$ cat src/rtl/trap_arbiter_if.sv
// trap_arbiter_if: pipeline exception/interrupt inputs and CSR trap outputs of the trap arbiter
interface trap_arbiter_if;
  logic        stall_mmu;
  logic        if_exc_v;
  logic [3:0]  if_exc_cause;
  logic [31:0] if_pc;
  logic [31:0] if_va;
  logic        id_exc_v;
  logic [3:0]  id_exc_cause;
  logic [31:0] id_pc;
  logic [31:0] id_inst;
  logic        mem_exc_v;
  logic [3:0]  mem_exc_cause;
  logic [31:0] mem_pc;
  logic [31:0] mem_va;
  logic        mem_valid;
  logic        msip;
  logic        mtip;
  logic        meip;
  logic [31:0] mie;
  logic        mstatus_mie;
  logic [1:0]  priv;
  logic        xret_redirect;
  logic        csr_branch_signal;
  logic        trap_valid;
  logic [4:0]  trap_id;
  logic [31:0] trap_pc;
  logic [31:0] trap_inst;
  logic [31:0] trap_va_imem;
  logic [31:0] trap_va_dmem;
  logic        flush_req;
  logic        busy;
  logic        err_timeout;
  modport master (
    input  stall_mmu, if_exc_v, if_exc_cause, if_pc, if_va, id_exc_v, id_exc_cause, id_pc, id_inst,
           mem_exc_v, mem_exc_cause, mem_pc, mem_va, mem_valid, msip, mtip, meip, mie, mstatus_mie,
           priv, xret_redirect, csr_branch_signal,
    output trap_valid, trap_id, trap_pc, trap_inst, trap_va_imem, trap_va_dmem, flush_req, busy,
           err_timeout
  );
  modport slave (
    output stall_mmu, if_exc_v, if_exc_cause, if_pc, if_va, id_exc_v, id_exc_cause, id_pc, id_inst,
           mem_exc_v, mem_exc_cause, mem_pc, mem_va, mem_valid, msip, mtip, meip, mie, mstatus_mie,
           priv, xret_redirect, csr_branch_signal,
    input  trap_valid, trap_id, trap_pc, trap_inst, trap_va_imem, trap_va_dmem, flush_req, busy,
           err_timeout
  );
endinterface

$ cat src/rtl/trap_arbiter.sv
// trap_arbiter: picks one trap per cycle and sequences flush, single-cycle commit and redirect wait
module trap_arbiter #(
  parameter int INT_HOLDOFF  = 2,
  parameter int HOLD_TIMEOUT = 255
) (
  input logic clk,
  input logic rst,
  trap_arbiter_if.master bus
);
  localparam int HW = INT_HOLDOFF > 0 ? $clog2(INT_HOLDOFF + 1) : 1;
  localparam int TW = HOLD_TIMEOUT > 1 ? $clog2(HOLD_TIMEOUT + 1) : 1;
  typedef enum logic [1:0] {IDLE, HOLD, COMMIT, WAIT} state_t;
  state_t state, state_nxt;
  logic [HW-1:0] holdoff;
  logic [TW-1:0] tcnt;
  logic mei, msi, mti, int_en, int_take, win;
  logic [4:0] w_id;
  logic [31:0] w_pc, w_inst, w_va_imem, w_va_dmem;
  logic unused_mie;
  assign unused_mie = ^{bus.mie[31:12], bus.mie[10:8], bus.mie[6:4], bus.mie[2:0]};
  // an xret in the same cycle masks interrupts so the returning code makes progress
  always_comb begin
    mei = bus.meip & bus.mie[11];
    msi = bus.msip & bus.mie[3];
    mti = bus.mtip & bus.mie[7];
    int_en = (bus.priv != 2'd3 || bus.mstatus_mie) && holdoff == '0 && !bus.xret_redirect;
    int_take = int_en && bus.mem_valid && (mei || msi || mti);
    win = bus.mem_exc_v || int_take || bus.id_exc_v || bus.if_exc_v;
    w_id = bus.mem_exc_v ? {1'b0, bus.mem_exc_cause} :
           int_take      ? {1'b1, mei ? 4'd11 : msi ? 4'd3 : 4'd7} :
           bus.id_exc_v  ? {1'b0, bus.id_exc_cause} : {1'b0, bus.if_exc_cause};
    w_pc = (bus.mem_exc_v || int_take) ? bus.mem_pc : bus.id_exc_v ? bus.id_pc : bus.if_pc;
    w_inst = (!bus.mem_exc_v && !int_take && bus.id_exc_v) ? bus.id_inst : '0;
    w_va_imem = (!bus.mem_exc_v && !int_take && !bus.id_exc_v) ? bus.if_va : '0;
    w_va_dmem = bus.mem_exc_v ? bus.mem_va : '0;
  end
  always_comb begin
    state_nxt = state;
    case (state)
      IDLE:    state_nxt = !win ? IDLE : bus.stall_mmu ? HOLD : COMMIT;
      HOLD:    state_nxt = bus.stall_mmu ? HOLD : COMMIT;
      COMMIT:  state_nxt = WAIT;
      default: state_nxt = bus.csr_branch_signal ? IDLE : WAIT;
    endcase
  end
  assign bus.trap_valid = state == COMMIT;
  assign bus.flush_req = state != IDLE;
  assign bus.busy = state != IDLE;
  always_ff @(posedge clk) begin
    if (rst) begin
      state <= IDLE;
      holdoff <= '0;
      tcnt <= '0;
      bus.err_timeout <= 1'b0;
      bus.trap_id <= '0;
      bus.trap_pc <= '0;
      bus.trap_inst <= '0;
      bus.trap_va_imem <= '0;
      bus.trap_va_dmem <= '0;
    end else begin
      state <= state_nxt;
      holdoff <= bus.xret_redirect ? HW'(INT_HOLDOFF) : holdoff != '0 ? holdoff - 1'b1 : holdoff;
      tcnt <= state != HOLD ? '0 : tcnt == TW'(HOLD_TIMEOUT) ? tcnt : tcnt + 1'b1;
      if (state == HOLD && tcnt == TW'(HOLD_TIMEOUT - 1)) bus.err_timeout <= 1'b1;
      if (state == IDLE && win) begin
        bus.trap_id <= w_id;
        bus.trap_pc <= w_pc;
        bus.trap_inst <= w_inst;
        bus.trap_va_imem <= w_va_imem;
        bus.trap_va_dmem <= w_va_dmem;
      end
    end
  end
endmodule

$ cat src/flat_wrapper.sv
// flat-port wrapper written by rule: the top's interface ports become plain ports
module trap_arbiter_flat 
#(
  parameter int INT_HOLDOFF  = 2,
  parameter int HOLD_TIMEOUT = 255
)
  (clk, rst, bus_stall_mmu, bus_if_exc_v, bus_if_exc_cause, bus_if_pc, bus_if_va, bus_id_exc_v, bus_id_exc_cause, bus_id_pc, bus_id_inst, bus_mem_exc_v, bus_mem_exc_cause, bus_mem_pc, bus_mem_va, bus_mem_valid, bus_msip, bus_mtip, bus_meip, bus_mie, bus_mstatus_mie, bus_priv, bus_xret_redirect, bus_csr_branch_signal, bus_trap_valid, bus_trap_id, bus_trap_pc, bus_trap_inst, bus_trap_va_imem, bus_trap_va_dmem, bus_flush_req, bus_busy, bus_err_timeout);
  trap_arbiter_if bus_i ();
  input logic clk;
  input logic rst;
  input wire logic [$bits(bus_i.stall_mmu)-1:0] bus_stall_mmu;
  input wire logic [$bits(bus_i.if_exc_v)-1:0] bus_if_exc_v;
  input wire logic [$bits(bus_i.if_exc_cause)-1:0] bus_if_exc_cause;
  input wire logic [$bits(bus_i.if_pc)-1:0] bus_if_pc;
  input wire logic [$bits(bus_i.if_va)-1:0] bus_if_va;
  input wire logic [$bits(bus_i.id_exc_v)-1:0] bus_id_exc_v;
  input wire logic [$bits(bus_i.id_exc_cause)-1:0] bus_id_exc_cause;
  input wire logic [$bits(bus_i.id_pc)-1:0] bus_id_pc;
  input wire logic [$bits(bus_i.id_inst)-1:0] bus_id_inst;
  input wire logic [$bits(bus_i.mem_exc_v)-1:0] bus_mem_exc_v;
  input wire logic [$bits(bus_i.mem_exc_cause)-1:0] bus_mem_exc_cause;
  input wire logic [$bits(bus_i.mem_pc)-1:0] bus_mem_pc;
  input wire logic [$bits(bus_i.mem_va)-1:0] bus_mem_va;
  input wire logic [$bits(bus_i.mem_valid)-1:0] bus_mem_valid;
  input wire logic [$bits(bus_i.msip)-1:0] bus_msip;
  input wire logic [$bits(bus_i.mtip)-1:0] bus_mtip;
  input wire logic [$bits(bus_i.meip)-1:0] bus_meip;
  input wire logic [$bits(bus_i.mie)-1:0] bus_mie;
  input wire logic [$bits(bus_i.mstatus_mie)-1:0] bus_mstatus_mie;
  input wire logic [$bits(bus_i.priv)-1:0] bus_priv;
  input wire logic [$bits(bus_i.xret_redirect)-1:0] bus_xret_redirect;
  input wire logic [$bits(bus_i.csr_branch_signal)-1:0] bus_csr_branch_signal;
  output wire logic [$bits(bus_i.trap_valid)-1:0] bus_trap_valid;
  output wire logic [$bits(bus_i.trap_id)-1:0] bus_trap_id;
  output wire logic [$bits(bus_i.trap_pc)-1:0] bus_trap_pc;
  output wire logic [$bits(bus_i.trap_inst)-1:0] bus_trap_inst;
  output wire logic [$bits(bus_i.trap_va_imem)-1:0] bus_trap_va_imem;
  output wire logic [$bits(bus_i.trap_va_dmem)-1:0] bus_trap_va_dmem;
  output wire logic [$bits(bus_i.flush_req)-1:0] bus_flush_req;
  output wire logic [$bits(bus_i.busy)-1:0] bus_busy;
  output wire logic [$bits(bus_i.err_timeout)-1:0] bus_err_timeout;
  assign bus_i.stall_mmu = bus_stall_mmu;
  assign bus_i.if_exc_v = bus_if_exc_v;
  assign bus_i.if_exc_cause = bus_if_exc_cause;
  assign bus_i.if_pc = bus_if_pc;
  assign bus_i.if_va = bus_if_va;
  assign bus_i.id_exc_v = bus_id_exc_v;
  assign bus_i.id_exc_cause = bus_id_exc_cause;
  assign bus_i.id_pc = bus_id_pc;
  assign bus_i.id_inst = bus_id_inst;
  assign bus_i.mem_exc_v = bus_mem_exc_v;
  assign bus_i.mem_exc_cause = bus_mem_exc_cause;
  assign bus_i.mem_pc = bus_mem_pc;
  assign bus_i.mem_va = bus_mem_va;
  assign bus_i.mem_valid = bus_mem_valid;
  assign bus_i.msip = bus_msip;
  assign bus_i.mtip = bus_mtip;
  assign bus_i.meip = bus_meip;
  assign bus_i.mie = bus_mie;
  assign bus_i.mstatus_mie = bus_mstatus_mie;
  assign bus_i.priv = bus_priv;
  assign bus_i.xret_redirect = bus_xret_redirect;
  assign bus_i.csr_branch_signal = bus_csr_branch_signal;
  assign bus_trap_valid = bus_i.trap_valid;
  assign bus_trap_id = bus_i.trap_id;
  assign bus_trap_pc = bus_i.trap_pc;
  assign bus_trap_inst = bus_i.trap_inst;
  assign bus_trap_va_imem = bus_i.trap_va_imem;
  assign bus_trap_va_dmem = bus_i.trap_va_dmem;
  assign bus_flush_req = bus_i.flush_req;
  assign bus_busy = bus_i.busy;
  assign bus_err_timeout = bus_i.err_timeout;
  trap_arbiter #(.INT_HOLDOFF(INT_HOLDOFF), .HOLD_TIMEOUT(HOLD_TIMEOUT)) u_core (.clk(clk), .rst(rst), .bus(bus_i));
endmodule
$ cat config.mk
export PLATFORM = ihp-sg13g2
export DESIGN_NAME = trap_arbiter_flat
export DESIGN_NICKNAME = d
export VERILOG_FILES = /design/src/rtl/trap_arbiter_if.sv /design/src/rtl/trap_arbiter.sv /design/src/flat_wrapper.sv
export SDC_FILE = /design/constraint.sdc
export NUM_CORES = 1
export LEC_CHECK = 0
export BUFFER_PORTS_ARGS = -buffer_cell sg13g2_buf_2
export CAP_MARGIN = 20
export CORE_UTILIZATION = 36
export CTS_CLUSTER_DIAMETER = 120
export DETAILED_ROUTE_END_ITERATION = 6
export GPL_ROUTABILITY_DRIVEN = 0
export PLACE_DENSITY = 0.72
export RECOVER_POWER = 50
export SYNTH_ARGS = -nofsm -noshare
export SYNTH_HDL_FRONTEND = slang
export SYNTH_SLANG_ARGS = --single-unit
$ cat constraint.sdc
create_clock -name clk -period 1.6 [get_ports clk]
set_input_delay 0.16 -clock clk [delete_from_list [all_inputs] [get_ports clk]]
set_output_delay 0.16 -clock clk [all_outputs]
set_load 0.005 [all_outputs]
==> qor.csv, run 1 <==
metric;value;unit
first_pass_iters;4;
fin_nets;1840;
die-area;54500;um2
dp_slack;95.6;ps
maxSlewHeadroom;88.4;%
ios;388;
path_delay_family;buffers and inverters;
cts_root_buf;buf_8;
fillCellCount;2239;
cp.arrival;1710;ps
post-route-util;55.7;%
die_y;233;um
rsz0062_at_grt;false;
dr_wl_metal4;2140;um
crit_path_end_kind;register;
numCtsBuffers;49;
cp_max_fo;8;
synth_seq_cells;146;
cts_setup_buffers;0;
avgSynthCellArea;16.0;um2
layout_setup_ws;127;ps
drc;0;
tightest_slew;290;ps
wl_per_cell;27.3;um
syn_area;14200;um2
finalSetupTns;0;ps
core_area;38900;um2
die_x;233;um
dp_hpwl;33200;um
violations;fanout limit;
slew_viol_final;0;
critPathLaunchType;input port;
drt_wl_total;43700;um
period_minus_slack;1470;ps
yosys_warnings;1;
worstPathRequired;1840;ps
grt_max_degree;17;
p_per_area;516;nW/um2
drt_iter0_drc;784;
ys_top_cells_by_count;o21ai_1, dfrbpq_1, nor2b_1, nand2_1, buf_1;
post-route-period-util;92.1;%
vias;8939;
clk_latency;370;ps
path_clk_slew;30;ps
irDropWorstVdd;12.2;mV
synth_top_area_share;50.4;%
grt.total_usage;10.4;%
drt-metal2-wl;24000;um
synth_top_cell_by_area;dfrbpq_1;
ys_types;31;
drv_fanout;1;
start_util;36.5;%
overflow;0;
routed-wl-metal3;17600;um
synth_flop_cell;dfrbpq_1;
grt_pass1_vias;9136;
finalSetupViolCount;0;
critical_path.cell_chain;dlygate4sd3_1 -> buf_2 -> nor2_2 -> and4_1 -> a21oi_2 -> buf_2 -> buf_1 -> buf_1 -> o21ai_1 -> o21ai_1;
cap_violations;0;
cts.path.max_buffers;3;
antenna_found_initial;0;
n_antenna_cell;0;
syn_inst;886;
max_stage_delay;370;ps
htreeDepth;5;
clock-sinks;146;
slowest_stage;dlygate4sd3_1;
synth_area_leaders;dfrbpq_1, o21ai_1, nor2b_1;
status;finished, violations left;
finalHoldViolations;0;
drive_above_1_share;18.6;%
power.leakage;1210;nW
crit_buf_inv;5;
ys_seq_area_share;50.4;%
ant_nets;0;
holdWs;49.5;ps
critPathKind;input port to register;
tritoncts;done;
synth_most_common_cell;o21ai_1;
io_buffers;358;
skew;6.06;ps
syn2layout_area_growth;52.6;%
via_per_inst;5.58;
rows;52;
hp-class;input port to register;
max_freq;0.679;GHz
grt_pass1_wl;65500;um
nWellTaps;0;
power by group:
part	internal, mW	total, mW	switching, mW
registers	5.27	5.35	0.0806
clock network	2.99	4.33	1.34
logic	0.705	1.48	0.780
sequential cells by signal, indices dropped and copies added, names as in the netlist:
signal and flops:
u_core.bus.err_timeout 1, u_core.bus.trap_pc 32, u_core.state 2, u_core.bus.trap_inst 32, u_core.bus.trap_id 5, u_core.bus.trap_va_dmem 32
u_core.bus.trap_va_imem 32, u_core.tcnt 8, u_core.holdoff 2
cells by family (layout without fill, tap and decap cells):
logic type | Yosys count | count (layout) | synth area share, %
other | 1 | 146 | 0.0512
XOR/XNOR | 1 | 1 | 0.102
AND/OR/NAND/NOR | 310 | 310 | 18.7
multiplexers | 4 | 4 | 0.512
flip-flops | 146 | 146 | 50.4
AO/OA/AOI/OAI | 319 | 319 | 23.2
buffers and inverters | 105 | 675 | 7.01
worst min-delay path, cell delays in order:
cell and delay (ps):
buf_2 60, nand2_1 30, a21oi_1 30, or2_1 90
area by class of cell:
class / instances / area [um2] / area share, %
sequential: 146 / 7150 / 33.1
multi-input combinational: 634 / 6030 / 27.9
timing repair buffer: 600 / 5750 / 26.6
clock buffer: 49 / 1500 / 6.95
tie: 146 / 1060 / 4.90
clock inverter: 14 / 76.2 / 0.352
inverter: 12 / 65.3 / 0.302
cell usage in the layout (no fill, tap or decap), types with 36 or more instances in the layout:
cell type,Yosys,routed
buf_2,14,235
a21oi_1,43,43
buf_1,61,261
nand3_1,36,36
nor2b_1,133,133
tiehi,1,146
buf_8,4,37
a221oi_1,38,38
dfrbpq_1,146,145
dlygate4sd3_1,0,97
nand2_1,102,102
o21ai_1,170,170
layer usage:
layer   GRT usage, %  share of wire [%]
Metal2          27.6                 55
Metal3          15.3                 40
Metal4        0.0960                4.9
Metal5             0              0.014
what timing repair did:
item                       in CTS  in global routing
setup endpoints to repair       1                  1
hold buffers                   97                  0
cloned                          0                  0
hold endpoints to repair       98                  0
pin swaps                       0                  0
gates resized for setup         3                  3
path summary, 6_finish.rpt:
check,start,endpoint,slack [ps],depth (start not counted)
worst max-delay path,bus_xret_redirect,u_core.bus.trap_va_imem[19]$_SDFFE_PP0P_,130,10
worst min-delay path,bus_stall_mmu,u_core.state[0]$_SDFF_PP0_,50,4
worst max register to register,u_core.holdoff[0]$_SDFFE_PP0P_,u_core.bus.trap_va_imem[19]$_SDFFE_PP0P_,190,8
worst min register to register,u_core.holdoff[0]$_SDFFE_PP0P_,u_core.holdoff[0]$_SDFFE_PP0P_,300,1
metrics by stage:
stage | instance area (um2) | total power [mW] | std cells
after detailed placement | 18700 | 6.74 | 1441
after global routing | 21600 | 11.6 | 1601
after CTS | 21900 | 11.3 | 1601
after global placement | 18700 | 6.72 | 1441
after floorplan | 15200 | 6.13 | 1031
final | 21600 | 11.2 | 1601
(Power assumes the default switching activity.)
==> inputs of run 2 (changes only) <==
--- a/config.mk
+++ b/config.mk
@@ -13,6 +13,7 @@
 export GPL_ROUTABILITY_DRIVEN = 0
 export PLACE_DENSITY = 0.72
 export RECOVER_POWER = 50
+export SETUP_SLACK_MARGIN = 0.2
 export SYNTH_ARGS = -nofsm -noshare
 export SYNTH_HDL_FRONTEND = slang
 export SYNTH_SLANG_ARGS = --single-unit
==> run 2 against run 1 <==
Compared with the run above:
- the flow still finishes with violations (fanout limit)
- clock skew decreased by 0.97 ps
- maximum frequency increased by 5.3%
- sequential cell count stayed put
- worst setup slack improved by 74 ps
- via count is 0.50% higher
- routed wire length rose by 0.65%
- design area is 0.50% higher
- global-route usage grew 0.056 points
- combinational power up 3%
- clock-buffer cell count stayed put
- register-to-register slack better by 30 ps
- die area is the same
- highest routed layer unchanged
==> qor.csv, run 2 (synthesis results as in run 1) <==
metric;value;unit
status;finished, violations left;
violations;fanout limit;
max_freq;0.715;GHz
grt_pass1_vias;9167;
critPathKind;register to output port;
grt.total_usage;10.5;%
wl_per_cell;27.4;um
crit_path_end_kind;output port;
vias;8984;
power.leakage;1210;nW
p_per_area;515;nW/um2
finalSetupViolCount;0;
path_clk_slew;30;ps
n_antenna_cell;0;
irDropWorstVdd;12.2;mV
drt_iter0_drc;688;
die_x;233;um
overflow;0;
start_util;36.5;%
ant_nets;0;
post-route-period-util;87.4;%
finalSetupTns;0;ps
rsz0062_at_grt;false;
antenna_found_initial;0;
numCtsBuffers;49;
fin_nets;1843;
die-area;54500;um2
grt_pass1_wl;65800;um
layout_common_cells;buf_2, buf_1, o21ai_1, tiehi, dfrbpq_1;
worstPathRequired;1440;ps
critPathLaunchType;register;
drive_above_1_share;19.8;%
rows;52;
slew_viol_final;0;
hp-class;input port to register;
io_buffers;358;
cts_root_buf;buf_8;
cp_max_fo;8;
dp_hpwl;33200;um
post-route-util;55.9;%
tritoncts;done;
drt_wl_total;44000;um
mostFrequentLayoutCell;buf_2;
drc;0;
tightest_slew;305;ps
grt_max_degree;17;
syn2layout_area_growth;53.3;%
cap_violations;0;
cts.path.max_buffers;3;
ios;388;
clock-sinks;146;
die_y;233;um
skew;5.08;ps
htreeDepth;5;
clk_latency;370;ps
finalHoldViolations;0;
via_per_inst;5.60;
nWellTaps;0;
first_pass_iters;5;
maxSlewHeadroom;87.9;%
period_minus_slack;1400;ps
drv_fanout;1;
cp.arrival;1240;ps
core_area;38900;um2
-- run 2: metal layers --
| metal | up-vias | global-route usage (%) | wire length (um) |
|---|---|---|---|
| Metal3 | 273 | 15.3 | 17700 |
| Metal2 | 4207 | 27.7 | 24300 |
| Metal4 | 5 | 0.136 | 1890 |
| Metal1 | 4499 | - | - |
| Metal5 | - | 0 | 24 |
-- run 2: timing repair --
item                       CTS  global route
hold buffers                97             0
hold endpoints to repair    98             0
setup endpoints to repair   28           113
pin swaps                    0             5
setup buffers                0             3
gates resized for setup     10            25
-- run 2: report_power, final --
group / internal, mW / switching (mW)
combinational: 0.735 / 0.792
clock: 2.99 / 1.34
sequential: 5.27 / 0.0800
total: 8.99 / 2.21
-- run 2: worst max-delay path, cell delays in order, from the launching register on --
cell and delay, ps:
dfrbpq_1 210, nor2_1 170, inv_2 70, buf_8 90, buf_8 90, buf_8 80
buf_8 80, buf_2 80
-- run 2: layout make-up --
| type | instances | area, um2 |
|---|---|---|
| sequential | 146 | 7150 |
| tie | 146 | 1060 |
| fill | 2231 | 17100 |
| inverter | 12 | 67.1 |
| clock buffer | 49 | 1500 |
| multi-input combinational | 634 | 6030 |
| clock inverter | 14 | 76.2 |
| timing repair buffer | 603 | 5850 |
-- run 2: stage by stage --
| step | area, um2 | total power, mW | setup WS, ps | std cells | hold slack (ps) |
|---|---|---|---|---|---|
| finish | 21700 | 11.2 | 202 | 1604 | 52.0 |
| global placement | 18700 | 6.72 | 131 | 1441 | 280 |
| CTS | 21900 | 11.3 | 194 | 1601 | 34.1 |
| detailed placement | 18700 | 6.74 | 95.6 | 1441 | 288 |
| global route | 21700 | 11.6 | 105 | 1604 | 32.3 |
| floorplan | 15200 | 6.13 | 421 | 1031 | 220 |
-- run 2: path summary, 6_finish.rpt --
check,start,end,slack [ps],depth (start not counted)
worst max-delay path,u_core.state[1]$_SDFF_PP0_,bus_busy,200,7
worst min-delay path,bus_mem_pc[25],u_core.bus.trap_pc[25]$_SDFFE_PP0P_,50,4
worst min register to register,u_core.holdoff[0]$_SDFFE_PP0P_,u_core.holdoff[0]$_SDFFE_PP0P_,300,1
worst max register to register,u_core.state[1]$_SDFF_PP0_,u_core.bus.trap_pc[9]$_SDFFE_PP0P_,220,8
==> inputs of run 3 (changes only) <==
--- a/config.mk
+++ b/config.mk
@@ -13,7 +13,8 @@
 export GPL_ROUTABILITY_DRIVEN = 0
 export PLACE_DENSITY = 0.72
 export RECOVER_POWER = 50
-export SETUP_SLACK_MARGIN = 0.2
+export SETUP_SLACK_MARGIN = 0.4
+export SLEW_MARGIN = 20
 export SYNTH_ARGS = -nofsm -noshare
 export SYNTH_HDL_FRONTEND = slang
 export SYNTH_SLANG_ARGS = --single-unit
==> constraint.sdc (replaced) <==
create_clock -name clk -period 1.4 [get_ports clk]
set_input_delay 0.14 -clock clk [delete_from_list [all_inputs] [get_ports clk]]
set_output_delay 0.14 -clock clk [all_outputs]
set_load 0.005 [all_outputs]
==> run 3 against run 2 <==
Compared with the run above:
- the flow still finishes with violations (fanout limit)
- power up 19%
- highest routed layer is now Metal4
- combinational power up 50%
- sequential share of layout area down 2.5 points
- non-clock buffer count up 44
- sequential power up 14%
- worst setup slack worse by 28 ps
- clock power up 15%
- first-iteration DRC count down 3.8%
- critical path type is now register to register
- sequential cell count unchanged
==> qor.csv, run 3 (synthesis results as in run 1) <==
metric;value;unit
status;finished, violations left;
violations;fanout limit;
worst_hold_path.endpoint;u_core.holdoff[1]$_SDFFE_PP0P_;
core_area;38900;um2
routed.top_layer;Metal4;
internal_power;10.7;mW
crit_buf_inv;3;
drc;0;
syn2layout_area_growth;66.0;%
drt_iter0_drc;662;
start_util;36.5;%
whs_path_depth;2;
period_minus_slack;1230;ps
fin_nets;1887;
dp_hpwl;33700;um
path_clk_slew;30;ps
vias;9085;
grt_pass1_wl;66300;um
clk_latency;370;ps
overflow;0;
min-delay-start;rst;
finalHoldViolations;0;
max_stage_delay;200;ps
p_per_area;568;nW/um2
routed-wl-metal3;17800;um
multiInputGateArea;6060;um2
power.leakage;1150;nW
drt-metal2-wl;25300;um
netSwitchingFraction;19.6;%
ios;388;
grt_max_degree;17;
r2r_setup_slack;170;ps
fillCellCount;2079;
seq_area;7150;um2
r2r_cells;8;
p_total;13.4;mW
nWellTaps;0;
tightest_slew;220;ps
sequentialPowerShare;45.7;%
numCtsBuffers;49;
switching_power;2.63;mW
critical_path.cell_chain;nor2_2 -> and4_1 -> a21oi_2 -> nand2b_1 -> buf_8 -> buf_16 -> buf_2 -> o21ai_1;
grt_pass1_vias;9081;
drv_fanout;1;
combinationalPowerShare;17.2;%
placed_cells;1462;
holdWs;0.493;ps
worstPathRequired;1620;ps
n_antenna_cell;0;
first_pass_iters;4;
clock-sinks;146;
cp.arrival;1450;ps
cts_root_buf;buf_8;
die_x;233;um
rsz0062_at_grt;true;
cts.path.max_buffers;3;
power.share.clock;37.1;%
dr_wl_metal4;2170;um
rows;52;
critPathKind;register to register;
die_y;233;um
maxSlewHeadroom;91.2;%
slowest_stage;and4_1;
mostFrequentLayoutCell;buf_2;
layoutNonFillerInstCount;1648;
htreeDepth;5;
finalSetupViolCount;0;
critPathLaunchType;register;
wl_per_cell;27.5;um
crit_path_end_kind;register;
hp-class;input port to register;
cp_max_fo;7;
drive_above_1_share;23.2;%
layout_common_cells;buf_2, buf_1, o21ai_1, tiehi, dfrbpq_1;
tritoncts;done;
die-area;54500;um2
skew;3.95;ps
antenna_found_initial;0;
ant_nets;0;
path_delay_family;simple AND/OR/NAND/NOR gates;
finalSetupTns;0;ps
drt_wl_total;45300;um
slew_viol_final;0;
post-route-period-util;87.6;%
cap_violations;0;
via_per_inst;5.51;
io_buffers;358;
r2r_start;u_core.holdoff[0]$_SDFFE_PP0P_;
max_freq;0.816;GHz
irDropWorstVdd;18.9;mV
grt.total_usage;10.6;%
r2r_end;u_core.bus.trap_inst[1]$_SDFFE_PP0P_;
## run 3: how the worst max path moves through the flow
stage	start	end	slack (ps)	depth (start not counted)
CTS	u_core.state[1]$_SDFF_PP0_	bus_busy	200	6
detailed placement	bus_mstatus_mie	u_core.bus.trap_va_imem[6]$_SDFFE_PP0P_	-40	10
finish	u_core.holdoff[0]$_SDFFE_PP0P_	u_core.bus.trap_inst[1]$_SDFFE_PP0P_	170	8
global placement	bus_mstatus_mie	u_core.bus.trap_inst[11]$_SDFFE_PP0P_	70	9
floorplan	u_core.holdoff[0]$_SDFFE_PP0P_	u_core.bus.trap_inst[16]$_SDFFE_PP0P_	250	10
global route	u_core.holdoff[0]$_SDFFE_PP0P_	u_core.bus.trap_inst[13]$_SDFFE_PP0P_	90	9
## run 3: through the flow
step | worst slack, ps | utilization (%) | cell area, um2
2_1_floorplan | 247 | - | 15300
3_3_place_gp | 71.8 | 49.0 | 19000
3_5_place_dp | -41.8 | 49.0 | 19100
4_1_cts | 195 | 59.7 | 23200
5_1_grt | 88.0 | 60.6 | 23500
6_report | 174 | 60.6 | 23500
## run 3: power groups by stage
stage          logic [mW]  clock network, mW  registers, mW
2_1_floorplan       0.885                  0           6.14
3_3_place_gp         1.60                  0           6.15
3_5_place_dp         1.63                  0           6.16
4_1_cts              2.10               5.04           6.11
5_1_grt              2.48               5.25           6.13
6_report             2.30               4.96           6.11
## run 3: cell type report
| cell class | instances | area share (%) |
|---|---|---|
| Clock buffer | 49 | 6.39 |
| Clock inverter | 14 | 0.324 |
| Inverter | 12 | 0.293 |
| Multi-Input combinational cell | 634 | 25.7 |
| Sequential cell | 146 | 30.4 |
| Tie cell | 146 | 4.50 |
| Timing Repair Buffer | 647 | 32.4 |
## run 3: per-layer routing
layer	GRT usage [%]	up-vias
Metal4	0.424	0
Metal2	28.2	4203
Metal1	-	4596
Metal3	15.1	286
Metal5	0	-
## run 3: what timing repair did
item / in CTS / in global routing
hold buffers: 97 / 0
hold endpoints to repair: 98 / 0
pin swaps: 44 / 44
cloned: 0 / 0
setup buffers: 9 / 17
setup endpoints to repair: 140 / 145
gates resized for setup: 114 / 45
